### config.mk
export PLATFORM = ihp-sg13g2
export DESIGN_NAME = spi_packet_rx_flat
export DESIGN_NICKNAME = d
export VERILOG_FILES = /design/src/rtl/spi_packet_rx_if.sv /design/src/rtl/spi_packet_rx.sv /design/src/flat_wrapper.sv
export SDC_FILE = /design/constraint.sdc
export NUM_CORES = 1
export LEC_CHECK = 0
export ABC_AREA = 0
export BUFFER_PORTS_ARGS = -buffer_cell sg13g2_buf_1
export CORE_UTILIZATION = 35
export CTS_BUF_LIST = sg13g2_buf_4 sg13g2_buf_8
export CTS_CLUSTER_DIAMETER = 200
export DETAILED_ROUTE_END_ITERATION = 7
export MAX_ROUTING_LAYER = Metal4
export PLACE_DENSITY = 0.57
export SYNTH_ARGS = -nofsm -noshare
export SYNTH_HDL_FRONTEND = slang
export SYNTH_SLANG_ARGS = --single-unit
### constraint.sdc
create_clock -name clk -period 1.7 [get_ports clk]
set_input_delay 0.255 -clock clk [delete_from_list [all_inputs] [get_ports clk]]
set_output_delay 0.255 -clock clk [all_outputs]
set_load 0.02 [all_outputs]
### src/rtl/spi_packet_rx_if.sv
// rtl/spi_packet_rx_if.sv - packet delivery handshake between spi_packet_rx and its consumer
interface spi_packet_rx_if #(
  parameter int PACKET_BYTES = 16
) ();
  logic [8*PACKET_BYTES-1:0] pkt_data;
  logic                      pkt_valid;
  logic                      pkt_ready;

  modport master (output pkt_data, output pkt_valid, input pkt_ready);
  modport slave  (input pkt_data, input pkt_valid, output pkt_ready);
endinterface

### src/rtl/spi_packet_rx.sv
// rtl/spi_packet_rx.sv - oversampled SPI slave packet receiver with header/length/checksum checks
module spi_packet_rx #(
  parameter int         PACKET_BYTES = 16,
  parameter logic [7:0] HEADER_BYTE  = 8'hAA,
  parameter bit         CPOL         = 1'b0,
  parameter bit         CPHA         = 1'b0,
  parameter bit         CHECKSUM_EN  = 1'b1
) (
  input  logic                   clk,
  input  logic                   rst_n,
  input  logic                   cs_n,
  input  logic                   sck,
  input  logic                   sdi,
  spi_packet_rx_if.master        pkt,
  output logic                   initialized,
  output logic                   error,
  output logic [2:0]             err_code,
  output logic [15:0]            pkt_cnt,
  output logic [7:0]             err_cnt
);
  localparam int IDX_W = $clog2(PACKET_BYTES + 1);
  localparam int BUF_W = $clog2(PACKET_BYTES);
  localparam logic [IDX_W-1:0] FULL_IDX = IDX_W'(PACKET_BYTES);
  localparam logic [IDX_W-1:0] LAST_IDX = IDX_W'(PACKET_BYTES - 1);

  typedef enum logic [1:0] {S_IDLE, S_RECV, S_CHECK} state_t;

  state_t state, state_next;

  logic cs_meta, cs_sync, cs_d1, cs_d2;
  logic sck_meta, sck_sync, sck_d1;
  logic sdi_meta, sdi_sync;
  logic [1:0] fill;
  logic armed;

  logic cs_fall, cs_rise, sck_rise, sck_fall, sample_edge;
  logic start, sample, check;

  logic [7:0]       shreg;
  logic [2:0]       bit_idx;
  logic [IDX_W-1:0] byte_idx;
  logic             overflow;
  logic [7:0]       xor_acc;
  logic [7:0]       rx_buf [PACKET_BYTES];
  logic [7:0]       byte_new;
  logic [BUF_W-1:0] wr_ptr;
  logic [8*PACKET_BYTES-1:0] buf_flat;

  logic len_err, hdr_err, csum_err, good, slot_free;

  // Bring the SPI pins into the clk domain; cs_n gets two extra stages so a
  // sample edge coincident with the cs_n rise still lands before CHECK.
  always_ff @(posedge clk or negedge rst_n) begin
    if (!rst_n) begin
      cs_meta  <= 1'b1;
      cs_sync  <= 1'b1;
      cs_d1    <= 1'b1;
      cs_d2    <= 1'b1;
      sck_meta <= CPOL;
      sck_sync <= CPOL;
      sck_d1   <= CPOL;
      sdi_meta <= 1'b0;
      sdi_sync <= 1'b0;
    end else begin
      cs_meta  <= cs_n;
      cs_sync  <= cs_meta;
      cs_d1    <= cs_sync;
      cs_d2    <= cs_d1;
      sck_meta <= sck;
      sck_sync <= sck_meta;
      sck_d1   <= sck_sync;
      sdi_meta <= sdi;
      sdi_sync <= sdi_meta;
    end
  end

  // Arm only after a genuine cs_n high has travelled the pipeline, so a
  // transaction already running when reset releases is never joined.
  always_ff @(posedge clk or negedge rst_n) begin
    if (!rst_n) begin
      fill  <= 2'd0;
      armed <= 1'b0;
    end else begin
      if (fill != 2'd3) fill <= fill + 2'd1;
      if (fill == 2'd3 && cs_d1) armed <= 1'b1;
    end
  end

  assign cs_fall     = ~cs_d1 & cs_d2 & armed;
  assign cs_rise     = cs_d1 & ~cs_d2;
  assign sck_rise    = sck_sync & ~sck_d1;
  assign sck_fall    = ~sck_sync & sck_d1;
  assign sample_edge = (CPOL == CPHA) ? sck_rise : sck_fall;

  // FSM state register.
  always_ff @(posedge clk or negedge rst_n) begin
    if (!rst_n) state <= S_IDLE;
    else        state <= state_next;
  end

  // FSM next state and per-state strobes.
  always_comb begin
    state_next = state;
    start      = 1'b0;
    sample     = 1'b0;
    check      = 1'b0;
    case (state)
      S_IDLE: begin
        if (cs_fall) begin
          state_next = S_RECV;
          start      = 1'b1;
        end
      end
      S_RECV: begin
        sample = sample_edge;
        if (cs_rise) state_next = S_CHECK;
      end
      S_CHECK: begin
        check      = 1'b1;
        state_next = S_IDLE;
      end
      default: state_next = S_IDLE;
    endcase
  end

  assign byte_new = {shreg[6:0], sdi_sync};
  assign wr_ptr   = byte_idx[BUF_W-1:0];

  // Shift in bits MSB first, land whole bytes, fold the payload into the checksum.
  always_ff @(posedge clk or negedge rst_n) begin
    if (!rst_n) begin
      shreg    <= 8'd0;
      bit_idx  <= 3'd0;
      byte_idx <= '0;
      overflow <= 1'b0;
      xor_acc  <= 8'd0;
      for (int i = 0; i < PACKET_BYTES; i++) rx_buf[i] <= 8'd0;
    end else if (start) begin
      shreg    <= 8'd0;
      bit_idx  <= 3'd0;
      byte_idx <= '0;
      overflow <= 1'b0;
      xor_acc  <= 8'd0;
    end else if (sample) begin
      shreg   <= byte_new;
      bit_idx <= bit_idx + 3'd1;
      if (bit_idx == 3'd7) begin
        if (byte_idx == FULL_IDX) begin
          overflow <= 1'b1;
        end else begin
          rx_buf[wr_ptr] <= byte_new;
          byte_idx       <= byte_idx + IDX_W'(1);
          if (byte_idx < LAST_IDX) xor_acc <= xor_acc ^ byte_new;
        end
      end
    end
  end

  // Flatten the receive buffer with byte 0 in the low bits.
  always_comb begin
    buf_flat = '0;
    for (int i = 0; i < PACKET_BYTES; i++) buf_flat[8*i +: 8] = rx_buf[i];
  end

  assign len_err   = overflow | (byte_idx != FULL_IDX) | (bit_idx != 3'd0);
  assign hdr_err   = rx_buf[0] != HEADER_BYTE;
  assign csum_err  = CHECKSUM_EN & (xor_acc != rx_buf[PACKET_BYTES-1]);
  assign good      = ~(len_err | hdr_err | csum_err);
  assign slot_free = ~pkt.pkt_valid | pkt.pkt_ready;

  // Holding register, handshake and status: a good packet loads only into a
  // free slot, otherwise it is an overrun and only err_cnt moves.
  always_ff @(posedge clk or negedge rst_n) begin
    if (!rst_n) begin
      pkt.pkt_data  <= '0;
      pkt.pkt_valid <= 1'b0;
      initialized   <= 1'b0;
      error         <= 1'b0;
      err_code      <= 3'd0;
      pkt_cnt       <= 16'd0;
      err_cnt       <= 8'd0;
    end else begin
      if (pkt.pkt_valid && pkt.pkt_ready) pkt.pkt_valid <= 1'b0;
      if (check) begin
        if (good && slot_free) begin
          pkt.pkt_data  <= buf_flat;
          pkt.pkt_valid <= 1'b1;
          pkt_cnt       <= pkt_cnt + 16'd1;
          initialized   <= 1'b1;
          error         <= 1'b0;
          err_code      <= 3'd0;
        end else begin
          if (err_cnt != 8'hFF) err_cnt <= err_cnt + 8'd1;
          if (!good) begin
            error    <= 1'b1;
            err_code <= {len_err, hdr_err, csum_err};
          end
        end
      end
    end
  end

endmodule

### src/flat_wrapper.sv
// flat-port wrapper written by rule: the top's interface ports become plain ports
module spi_packet_rx_flat 
#(
  parameter int         PACKET_BYTES = 16,
  parameter logic [7:0] HEADER_BYTE  = 8'hAA,
  parameter bit         CPOL         = 1'b0,
  parameter bit         CPHA         = 1'b0,
  parameter bit         CHECKSUM_EN  = 1'b1
)
  (clk, rst_n, cs_n, sck, sdi, initialized, error, err_code, pkt_cnt, err_cnt, pkt_pkt_data, pkt_pkt_valid, pkt_pkt_ready);
  spi_packet_rx_if #(.PACKET_BYTES(PACKET_BYTES)) pkt_i ();
  input  logic clk;
  input  logic rst_n;
  input  logic cs_n;
  input  logic sck;
  input  logic sdi;
  output logic initialized;
  output logic error;
  output logic [2:0] err_code;
  output logic [15:0] pkt_cnt;
  output logic [7:0] err_cnt;
  output wire logic [$bits(pkt_i.pkt_data)-1:0] pkt_pkt_data;
  output wire logic [$bits(pkt_i.pkt_valid)-1:0] pkt_pkt_valid;
  input wire logic [$bits(pkt_i.pkt_ready)-1:0] pkt_pkt_ready;
  assign pkt_pkt_data = pkt_i.pkt_data;
  assign pkt_pkt_valid = pkt_i.pkt_valid;
  assign pkt_i.pkt_ready = pkt_pkt_ready;
  spi_packet_rx #(.PACKET_BYTES(PACKET_BYTES), .HEADER_BYTE(HEADER_BYTE), .CPOL(CPOL), .CPHA(CPHA), .CHECKSUM_EN(CHECKSUM_EN)) u_core (.clk(clk), .rst_n(rst_n), .cs_n(cs_n), .sck(sck), .sdi(sdi), .pkt(pkt_i), .initialized(initialized), .error(error), .err_code(err_code), .pkt_cnt(pkt_cnt), .err_cnt(err_cnt));
endmodule
After elaboration in Yosys (flattened, before gate mapping)
Index checks and enable logic that the tools add are counted.
W data, S select, Z words.
{"block": "word_totals", "regBits": 324, "in_bits": 6, "word_cells": 133, "out_inout_bits": 158}
{"block": "op_classes", "mux": 34, "add_sub_neg": 5, "n_eq_ne": 13, "magnitude_cmp": 3, "reduce_logical": 19, "bitwise_logic": 19}
{"op": "$bwmux W128", "n": 1}
{"op": "$mux W8", "n": 6}
{"op": "$demux W8 S4", "n": 1}
{"op": "$mux W5", "n": 4}
{"op": "$add A16 B1 Y16 const B", "n": 1}
{"op": "$ne A8 B8 Y1 const B", "n": 2}
{"op": "$mux W7", "n": 2}
{"op": "$mux W1", "n": 13}
{"op": "$mux W3", "n": 4}
{"op": "$reduce_bool A2 Y1", "n": 5}
{"op": "$reduce_and A3 Y1", "n": 3}
{"op": "$add A8 B1 Y8 const B", "n": 1}
{"op": "$ne A8 B8 Y1", "n": 1}
{"op": "$not A1 Y1", "n": 8}
{"op": "$reduce_and A4 Y1", "n": 2}
{"op": "$xor A8 B8 Y8", "n": 1}
{"op": "$ne A2 B1 Y1 const B", "n": 3}
{"op": "$reduce_and A2 Y1", "n": 3}
{"op": "$add A5 B1 Y5 const B", "n": 1}
{"op": "$eq A5 B5 Y1 const B", "n": 1}
{"op": "$ge A5 B5 Y1 const B", "n": 1}
{"op": "$lt A5 B1 Y1 const B", "n": 1}
{"op": "$lt A5 B4 Y1 const B", "n": 1}
{"op": "$ne A5 B5 Y1 const B", "n": 1}
{"op": "other kinds (14)", "n": 26}

Longest topological paths before layout
Gate-level depths: netlist of the first run.
{"block": "logic_depth", "word_depth": 9, "ltp_mapped": 9, "depth_no_buf": 5}

Worst setup path before layout of the first run
Ideal clock, no wire load.
{"block": "synth_timing", "path_kind": "register -> register", "from": "register u_core.state[0]", "to": "register u_core.rx_buf, in the netlist u_core.buf_flat[113]", "stages_incl_launch_ff": 9, "t_required_ps": 1578, "arrival_time_ps": 1239, "n_path_buf": 3, "slack_ps": 339, "period_less_slack_ps": 1361, "setup_time_ps": 122, "cell_sequence": "dfrbpq_1 > buf_8 > nor2b_1 > and4_1 > buf_8 > and4_1 > nor2b_1 > buf_4 > mux2_1"}
{"block": "synth_via", "elab_chain_cells": 4, "word_cells_on_any_way": 6, "classes_between": "eq/ne (1); mux (2); bitwise (1); reduce/logical (2)"}
{"item": "from (decl)", "line_no": "spi_packet_rx.sv:28", "source": "state_t state, state_next;"}
{"item": "from (signal assigned)", "line_no": "spi_packet_rx.sv:98", "source": "else state <= state_next;"}
{"item": "$logic_not A2 Y1", "line_no": "spi_packet_rx.sv:107", "source": "case (state)"}
{"item": "$mux W1", "line_no": "spi_packet_rx.sv:107"}
{"item": "$not A1 Y1 (no source line)"}
{"item": "$reduce_and A4 Y1 (no source line) (*)"}
{"item": "to (signal, indexed assignment)", "line_no": "spi_packet_rx.sv:151", "source": "rx_buf[wr_ptr] <= byte_new;"}
{"item": "to (decl)", "line_no": "spi_packet_rx.sv:44", "source": "logic [7:0] rx_buf [PACKET_BYTES];"}
Mark *: on every way between the ends. The rest lies on a longest branch, timed or not.
A chain may end at the register's enable or synchronous reset.

Worst setup path in the final report of the first run
{"block": "layout_timing", "from": "register u_core.xor_acc[0]", "to": "register u_core.pkt.pkt_data[45] (netlist name)"}
{"block": "layout_via", "elab_chain_cells": 5}
{"item": "from (decl)", "line_no": "spi_packet_rx.sv:43", "source": "logic [7:0] xor_acc;"}
{"item": "from (signal assigned)", "line_no": "spi_packet_rx.sv:153", "source": "if (byte_idx < LAST_IDX) xor_acc <= xor_acc ^ byte_new;"}
{"item": "$ne A8 B8 Y1", "line_no": "spi_packet_rx.sv:167", "source": "assign csum_err = CHECKSUM_EN & (xor_acc != rx_buf[PACKET_BYTES-1]);"}
{"item": "$or A1 B1 Y1", "line_no": "spi_packet_rx.sv:168", "source": "assign good = ~(len_err | hdr_err | csum_err);"}
{"item": "$not A1 Y1", "line_no": "spi_packet_rx.sv:168"}
{"item": "$logic_and A1 B1 Y1", "line_no": "spi_packet_rx.sv:185", "source": "if (good && slot_free) begin"}
{"item": "$reduce_and A2 Y1 (no source line)"}
No other way between the ends.

==> results of run 1 <==
-- critical path: cells and delay by family (launching register included) --
kind	cells	cell delay (ns)
AND/OR/NAND/NOR	2	0.46
XOR/XNOR	1	0.13
buffers and inverters	3	0.47
flip-flops	1	0.21
multiplexers	1	0.19
-- cell type report --
type,instances,area [um2],share of cell area
repair buffers,316,2600,0.0972
clock inverters,1,10.9,0.000408
clock buffers,57,1340,0.0504
inverters,15,81.6,0.00306
flip-flops and latches,324,15900,0.594
multi-input cells,465,6790,0.254
-- metal layers --
| metal | track usage | wire, um |
|---|---|---|
| Metal5 | - | 0 |
| Metal4 | 0.000591 | 159 |
| Metal3 | 0.114 | 21100 |
| Metal2 | 0.135 | 20300 |
-- registers in the layout (all words and copies together), names as in the netlist, 2 cells and up --
signal and flops:
u_core.err_code 3, u_core.byte_idx 5, u_core.fill 2, u_core.xor_acc 8, u_core.err_cnt 8, u_core.pkt_cnt 16
u_core.shreg 7, u_core.buf_flat 128, u_core.pkt.pkt_data 128, u_core.bit_idx 3, u_core.state 2
-- final timing paths --
| path | start | to | slack [ns] | depth (start not counted) |
|---|---|---|---|---|
| setup / recovery | u_core.xor_acc[0] | u_core.pkt.pkt_data[45] | 0.12 | 7 |
| hold / removal | sck | u_core.sck_meta | 0.04 | 1 |
| setup reg to reg | u_core.xor_acc[0] | u_core.pkt.pkt_data[45] | 0.12 | 7 |
| hold reg to reg | u_core.sdi_meta | u_core.sdi_sync | 0.19 | 0 |
| max in group asynchronous | rst_n | u_core.pkt.pkt_data[109] | 0.79 | 4 |
| min in group asynchronous | rst_n | u_core.pkt.pkt_data[65] | 0.41 | 1 |
-- Yosys cell counts, drive strengths merged --
master and n:
buf 70, nand3 29, or2 7, nand4 21, or4 1, nor3 6, o21ai 21, and3 5
nor2 14, nand3b 2, and2 5, dfrbpq 324, and4 7, xnor2 32, nor2b 13, inv 15
a21o 1, a21oi 5, or3 1, mux2 249, nand2b 8, xor2 5, nor4 8, nand2 25
-- cell families after synthesis --
| logic type | count (synthesis) | synth area share |
|---|---|---|
| AO/OA/AOI/OAI | 27 | 0.0105 |
| XOR/XNOR | 37 | 0.0228 |
| buffers and inverters | 85 | 0.0387 |
| flip-flops | 324 | 0.673 |
| multiplexers | 249 | 0.192 |
| AND/OR/NAND/NOR | 152 | 0.0628 |
-- power by group through the flow --
stage	Clock, mW	Combinational [mW]	Sequential (mW)
floorplan	0	0.165	10.6
global placement	0	0.426	10.7
detailed placement	0	0.432	10.7
CTS	4.45	0.435	10.6
global route	4.73	0.478	10.6
finish	4.38	0.425	10.5
-- what timing repair did --
action | in CTS | in global routing
hold endpoints to repair | 0 | 1
setup endpoints to repair | 0 | 43
setup buffers | 0 | 3
gates resized for setup | 0 | 4
hold buffers | 0 | 1
==> summary.md, run 1 <==
| Metric | Value |
|---|---|
| Share of layout cells above drive strength 1 | `0.110` |
| Minimum clock period | `approximately 1.6 ns` |
| Tcrit/Tclk final | `0.928` |
| Post-route setup TNS | `0 ns` |
| Syn Inst Count | `just under 900` |
| Layout fillers | `3,857` |
| Ports | `164` |
| GPL Wtd Cong | `approximately 0.64` |
| Max Buffers Root-to-Sink | `3` |
| RSZ-0062 raised after global routing | `false` |
| Cts bufs inserted | `50` |
| Post-DP HPWL | `31,000 um` |
| Worst path slowest cell | `nand4_1` |
| ANT nets after route | `0` |
| Relative slew slack | `0.875` |
| Arrival time at the worst endpoint | `roughly 1.8 ns` |
| Power, Total | `~15 mW` |
| Net Sw Power | `2.30 mW` |
| Routed WL per cell | `roughly 35 um` |
| Initial DRC count | `between 200 and 300` |
| Cell area after layout | `around 27,000 um2` |
| Worst path most repeated cell | `buf_2` |
| Num tapcells | `0` |
| Total grt overflow | `0` |
| Area delta synth->final | `13.3%` |
| Avg Cell Area, Syn | `27.0 um2` |
| Worst setup margin | `around 0.12 ns` |
| Sequential fraction of the synthesis area | `0.673` |
| Placement Setup Slack | `between 0.05 and 0.06 ns` |
| Critical path class | `reg2reg` |
| Final Setup Violations | `0` |
| Post-Route WL | `~42,000 um` |
| Total power divided by cell area | `about 570 nW/um2` |
| Vias post-DR | `a little over 7,000` |
| Die footprint | `roughly 87,000 um2` |
| Top cells by area, synth | `dfrbpq_1, mux2_1, xnor2_1` |
| Hold Crit Class | `in2reg` |
| Routed vias/inst | `around 6.2` |
| Die Y | `around 290 um` |
| Tightest Pin Transition | `0.313 ns` |
| Final core occ | `0.401` |
| CTS clk-pin slew, worst paths | `0.04 ns` |
| Worst-skew pair later-pin latency | `~0.30 ns` |
| Clock skew | `~0.015 ns` |
| Max-fanout violation count | `0` |
| NumNets Final | `about 1,200` |
| Num rows | `between 60 and 70` |
| PortBufs | `about 160` |
| Maxcap violations | `0` |
| Switching share of power | `0.150` |
| Global-route wire length before repair | `around 62,000 um` |
| Final hold viol count | `0` |
| H-tree depth | `3` |
| Sequential power share | `0.687` |
| Yosys warns | `1` |
| GRT Overall Usage | `0.0858` |
| Die span in x | `approximately 290 um` |
| Placed cell areas | `25,300 um2` |
| Maximum VDD drop | `slightly below 7 mV` |
| Fmax | `about 630 MHz` |
| Initial core utilization | `0.354` |
| Crit-path max cell delay | `between 0.2 and 0.25 ns` |
| Syn_nets | `880` |
| Critical-path maximum fanout | `8` |
| Clk sinks | `roughly 320` |
| Layout Cells excl Fill | `between 1,000 and 1,500` |
| Fin Hold WS | `0.0420 ns` |
| Cell chain of the critical path | `xnor2_1 -> nand4_1 -> nor4_2 -> buf_8 -> buf_2 -> buf_2 -> mux2_1` |
| Placed cell count | `approximately 1,100` |
| Number of remaining DRC errors | `0` |
| Distinct cells, synth | `31` |
| Most common cell after layout, fill and taps aside | `dfrbpq_1` |
| CTS tree | `built` |
| Root buffer cell | `buf_8` |
| Area share of the leading cell type in the synthesized netlist | `0.673` |
| Final Max Slew Viols | `0` |
| Yosys top cell by area | `dfrbpq_1` |
| Power share of the clock group | `0.285` |
| Core area | `~67,000 um2` |
| Largest net degree at the start of global routing | `9` |
| Cell Int Power | `about 13 mW` |
| Vias in the first global route | `~8,200` |
| Pre-Repair DR Iteration Count | `6` |
| Antenna Cells | `0` |
| Combinational Power Share | `0.028` |
| Critical Path Start Type | `register` |
| CP Capture Type | `register` |
| Synthesized area | `23,600 um2` |
| Synth Register Bits | `roughly 320` |
| Most frequent cells in the layout | `dfrbpq_1, buf_1, mux2_1, buf_8, buf_2` |
| Pleak | `2670 nW` |
| Initial antenna violation count | `0` |
| Outcome | `finished, final reports clean` |
| Worst Path Required | `1.87 ns` |
(Power assumes the default switching activity.)
==> inputs of run 2 (changes only) <==
--- a/config.mk
+++ b/config.mk
@@ -5,7 +5,7 @@
 export SDC_FILE = /design/constraint.sdc
 export NUM_CORES = 1
 export LEC_CHECK = 0
-export ABC_AREA = 0
+export ABC_AREA = 1
 export BUFFER_PORTS_ARGS = -buffer_cell sg13g2_buf_1
 export CORE_UTILIZATION = 35
 export CTS_BUF_LIST = sg13g2_buf_4 sg13g2_buf_8
==> run 2 against run 1 <==
Sequential power hardly changed. Combinational power is 6.4% higher. Fmax is 2.5% higher. Wire length is 2.3% higher. Clock skew is 0.0046 ns lower. Sequential share of layout area is 0.45 points higher. Synthesized area is 1.5% lower. Setup slack better by 0.038 ns. Highest routed layer unchanged.
==> summary.md, run 2 <==
| Metric | Value |
|---|---|
| Max-fanout violation count | `0 (unchanged)` |
| Top cells by area, synth | `dfrbpq_1, mux2_1, o21ai_1 (was dfrbpq_1, mux2_1, xnor2_1)` |
| R2r endpoint | `u_core.buf_flat[54] (was u_core.pkt.pkt_data[45])` |
| Critical Path Start Type | `register (unchanged)` |
| WL Metal3 | `19,300 um (was 21,100 um)` |
| Synthesized area | `23,200 um2 (was 23,600 um2)` |
| Net Sw Power | `2.29 mW (was 2.30 mW)` |
| Worst hold endpoint | `u_core.sdi_meta (was u_core.sck_meta)` |
| Area delta synth->final | `14.2% (was 13.3%)` |
| Syn_nets | `1,019 (was 880)` |
| Worst path most repeated cell | `nor3_2 (was buf_2)` |
| Distinct cells, synth | `29 (was 31)` |
| Metal4 WL post-DR | `346 um (was 159 um)` |
| CTS clk-pin slew, worst paths | `0.03 ns (was 0.04 ns)` |
| PortBufs | `163 (unchanged)` |
| Vias post-DR | `8,098 (was 7,247)` |
| Num tapcells | `0 (unchanged)` |
| Critical path class | `reg2reg (unchanged)` |
| Most frequent cells in the layout | `dfrbpq_1, buf_1, nand2_1, o21ai_1, mux2_1 (was dfrbpq_1, buf_1, mux2_1, buf_8, buf_2)` |
| Avg Cell Area, Syn | `22.9 um2 (was 27.0 um2)` |
| Routed vias/inst | `6.03 (was 6.15)` |
| Buf+Inv Stages, Crit Path | `4 (was 3)` |
| Antenna Cells | `0 (unchanged)` |
| Most frequent cells after synthesis | `dfrbpq_1, nand2_1, o21ai_1 (was dfrbpq_1, mux2_1, xnor2_1)` |
| Initial DRC count | `232 (was 261)` |
| Most common cell after layout, fill and taps aside | `dfrbpq_1 (unchanged)` |
| Critical-path maximum fanout | `8 (unchanged)` |
| Switching share of power | `0.150 (about the same)` |
| Clock skew | `0.0104 ns (was 0.0150 ns)` |
| Cts bufs inserted | `50 (unchanged)` |
| Number of remaining DRC errors | `0 (unchanged)` |
| Yosys top cell by area | `dfrbpq_1 (unchanged)` |
| Hold path depth | `1 (unchanged)` |
| GRT Overall Usage | `0.0889 (was 0.0858)` |
| Worst path slowest cell | `dfrbpq_1 (was nand4_1)` |
| Share of layout cells above drive strength 1 | `0.0998 (was 0.110)` |
| Fmax | `649 MHz (was 634 MHz)` |
| Max Buffers Root-to-Sink | `3 (unchanged)` |
| Cell area after layout | `26,500 um2 (was 26,700 um2)` |
| Cell Int Power | `13.0 mW (about the same)` |
| Combinational Power Share | `0.030 (was 0.028)` |
| NumNets Final | `1,343 (was 1,178)` |
| Relative slew slack | `0.875 (about the same)` |
| Global-route wire length before repair | `63,900 um (was 61,800 um)` |
| Total power divided by cell area | `577 nW/um2 (was 575 nW/um2)` |
| Worst path top cell family by delay | `simple AND/OR/NAND/NOR gates (was buffers and inverters)` |
| Hold Crit Class | `in2reg (unchanged)` |
| Pre-Repair DR Iteration Count | `4 (was 6)` |
| CTS tree | `built (unchanged)` |
| Hold Buf Count CTS | `0 (unchanged)` |
| Num rows | `67 (was 68)` |
| Yosys warns | `1 (unchanged)` |
| Maxcap violations | `0 (unchanged)` |
| Cell chain of the critical path | `inv_2 -> nor2_2 -> nand3b_1 -> nor3_2 -> buf_8 -> inv_4 -> nor3_2 -> nand2_2 -> buf_1 -> o21ai_1 (was xnor2_1 -> nand4_1 -> nor4_2 -> buf_8 -> buf_2 -> buf_2 -> mux2_1)` |
| Largest net degree at the start of global routing | `9 (unchanged)` |
| Sequential power share | `0.684 (was 0.687)` |
| Pleak | `2550 nW (was 2670 nW)` |
| Initial antenna violation count | `0 (unchanged)` |
| Worst reg2reg startpoint | `u_core.state[0] (was u_core.xor_acc[0])` |
| Maximum VDD drop | `7.11 mV (was 6.75 mV)` |
| Post-Route WL | `42,600 um (was 41,600 um)` |
| Routed WL per cell | `31.7 um (was 35.3 um)` |
| Synth Register Bits | `324 (unchanged)` |
| Vias in the first global route | `8,694 (was 8,177)` |
| Power share of the clock group | `0.286 (was 0.285)` |
| Area share of the leading cell type in the synthesized netlist | `0.684 (was 0.673)` |
| Min-delay src | `sdi (was sck)` |
| Flop2flop setup slack | `0.16 ns (was 0.12 ns)` |
| Post-DP HPWL | `32,100 um (was 31,000 um)` |
| Final Max Slew Viols | `0 (unchanged)` |
| Worst-skew pair later-pin latency | `0.29 ns (was 0.30 ns)` |
| Total grt overflow | `0 (unchanged)` |
| Placed cell areas | `25,100 um2 (was 25,300 um2)` |
| ANT nets after route | `0 (unchanged)` |
| Ports | `164 (unchanged)` |
| Crit-path max cell delay | `0.20 ns (was 0.23 ns)` |
| Worst Path Required | `1.86 ns (was 1.87 ns)` |
| Die footprint | `85,600 um2 (was 86,700 um2)` |
| Layout fillers | `3,897 (was 3,857)` |
| GPL Wtd Cong | `0.600 (was 0.640)` |
| Final Setup Violations | `0 (unchanged)` |
| RSZ-0062 raised after global routing | `false (unchanged)` |
| Reg area | `15,900 um2 (unchanged)` |
| Die Y | `293 um (was 295 um)` |
| Core area | `65,000 um2 (was 66,600 um2)` |
| Outcome | `finished, final reports clean (unchanged)` |
| CP Capture Type | `register (unchanged)` |
| Tightest Pin Transition | `0.313 ns (about the same)` |
| Minimum clock period | `1.54 ns (was 1.58 ns)` |
| Most used DFF post-synth | `dfrbpq_1 (unchanged)` |
| Root buffer cell | `buf_8 (unchanged)` |
| Tcrit/Tclk final | `0.906 (was 0.928)` |
| H-tree depth | `3 (unchanged)` |
| Multi-input logic area | `6470 um2 (was 6790 um2)` |
| Final hold viol count | `0 (unchanged)` |
| Arrival time at the worst endpoint | `1.70 ns (was 1.75 ns)` |
| Syn Inst Count | `1,013 (was 874)` |
| Clk sinks | `324 (unchanged)` |
| Most frequent cell after synthesis | `dfrbpq_1 (unchanged)` |
| Post-route setup TNS | `0 ns (unchanged)` |
| Die span in x | `293 um (was 295 um)` |
| Sequential fraction of the synthesis area | `0.684 (was 0.673)` |
| Cell count of the worst reg-to-reg path | `10 (was 7)` |
| Metal2 wire length | `22,900 um (was 20,300 um)` |
| Initial core utilization | `0.357 (was 0.354)` |
-- run 2: cells by family (layout without fill, tap and decap cells) --
family / Yosys count / in the layout / share of synthesized area
compound gates: 157 / 157 / 0.0615
xor+xnor: 27 / 27 / 0.0169
buf+inv: 91 / 421 / 0.0379
flops: 324 / 324 / 0.684
mux: 121 / 121 / 0.0946
simple gates: 293 / 293 / 0.105
-- run 2: per-layer routing --
metal   track usage  vias to the layer above  share of wire
Metal1            -                     4342              -
Metal2        0.156                     3714           0.54
Metal3        0.106                       42           0.45
Metal4            0                        0         0.0081
Metal5            -                        -              0
-- run 2: final cells by class --
class                      count  area share
clock buffer                  57      0.0507
sequential                   324       0.599
inverter                      41     0.00883
timing repair buffer         322      0.0968
multi-input combinational    598       0.244
clock inverter                 1    0.000411
-- run 2: worst max path at each step --
stage,startpoint,to,cells after the start,slack [ns]
floorplan,u_core.byte_idx[3],u_core.pkt.pkt_data[61],11,0.38
global placement,u_core.buf_flat[120],u_core.pkt_cnt[6],11,0.12
detailed placement,u_core.buf_flat[125],u_core.pkt.pkt_data[103],10,0.09
CTS,u_core.buf_flat[125],u_core.pkt.pkt_data[103],10,0.09
global route,u_core.state[0],u_core.buf_flat[54],10,0.002
finish,u_core.state[0],u_core.buf_flat[54],10,0.16
-- run 2: through the flow --
step	hold WS [ns]	cells	util	total power [mW]	worst slack, ns
final	0.0580	1343	0.407	15.3	0.160
after global routing	0.0264	1343	0.407	15.7	0.00245
after CTS	0.0370	1340	0.407	15.4	0.0938
after detailed placement	0.184	1282	0.386	11.0	0.0866
after global placement	0.184	1282	0.386	11.0	0.119
after floorplan	0.184	1013	-	10.7	0.382
-- run 2: power by group through the flow --
stage / clock network, mW / registers [mW] / logic, mW
final: 4.38 / 10.5 / 0.452
after global routing: 4.72 / 10.5 / 0.512
after CTS: 4.44 / 10.5 / 0.471
after detailed placement: 0 / 10.6 / 0.470
after global placement: 0 / 10.6 / 0.466
after floorplan: 0 / 10.6 / 0.148
-- run 2: what timing repair did --
action,CTS,global route
setup endpoints to repair,0,108
resized for setup,0,2
setup buffers,0,3
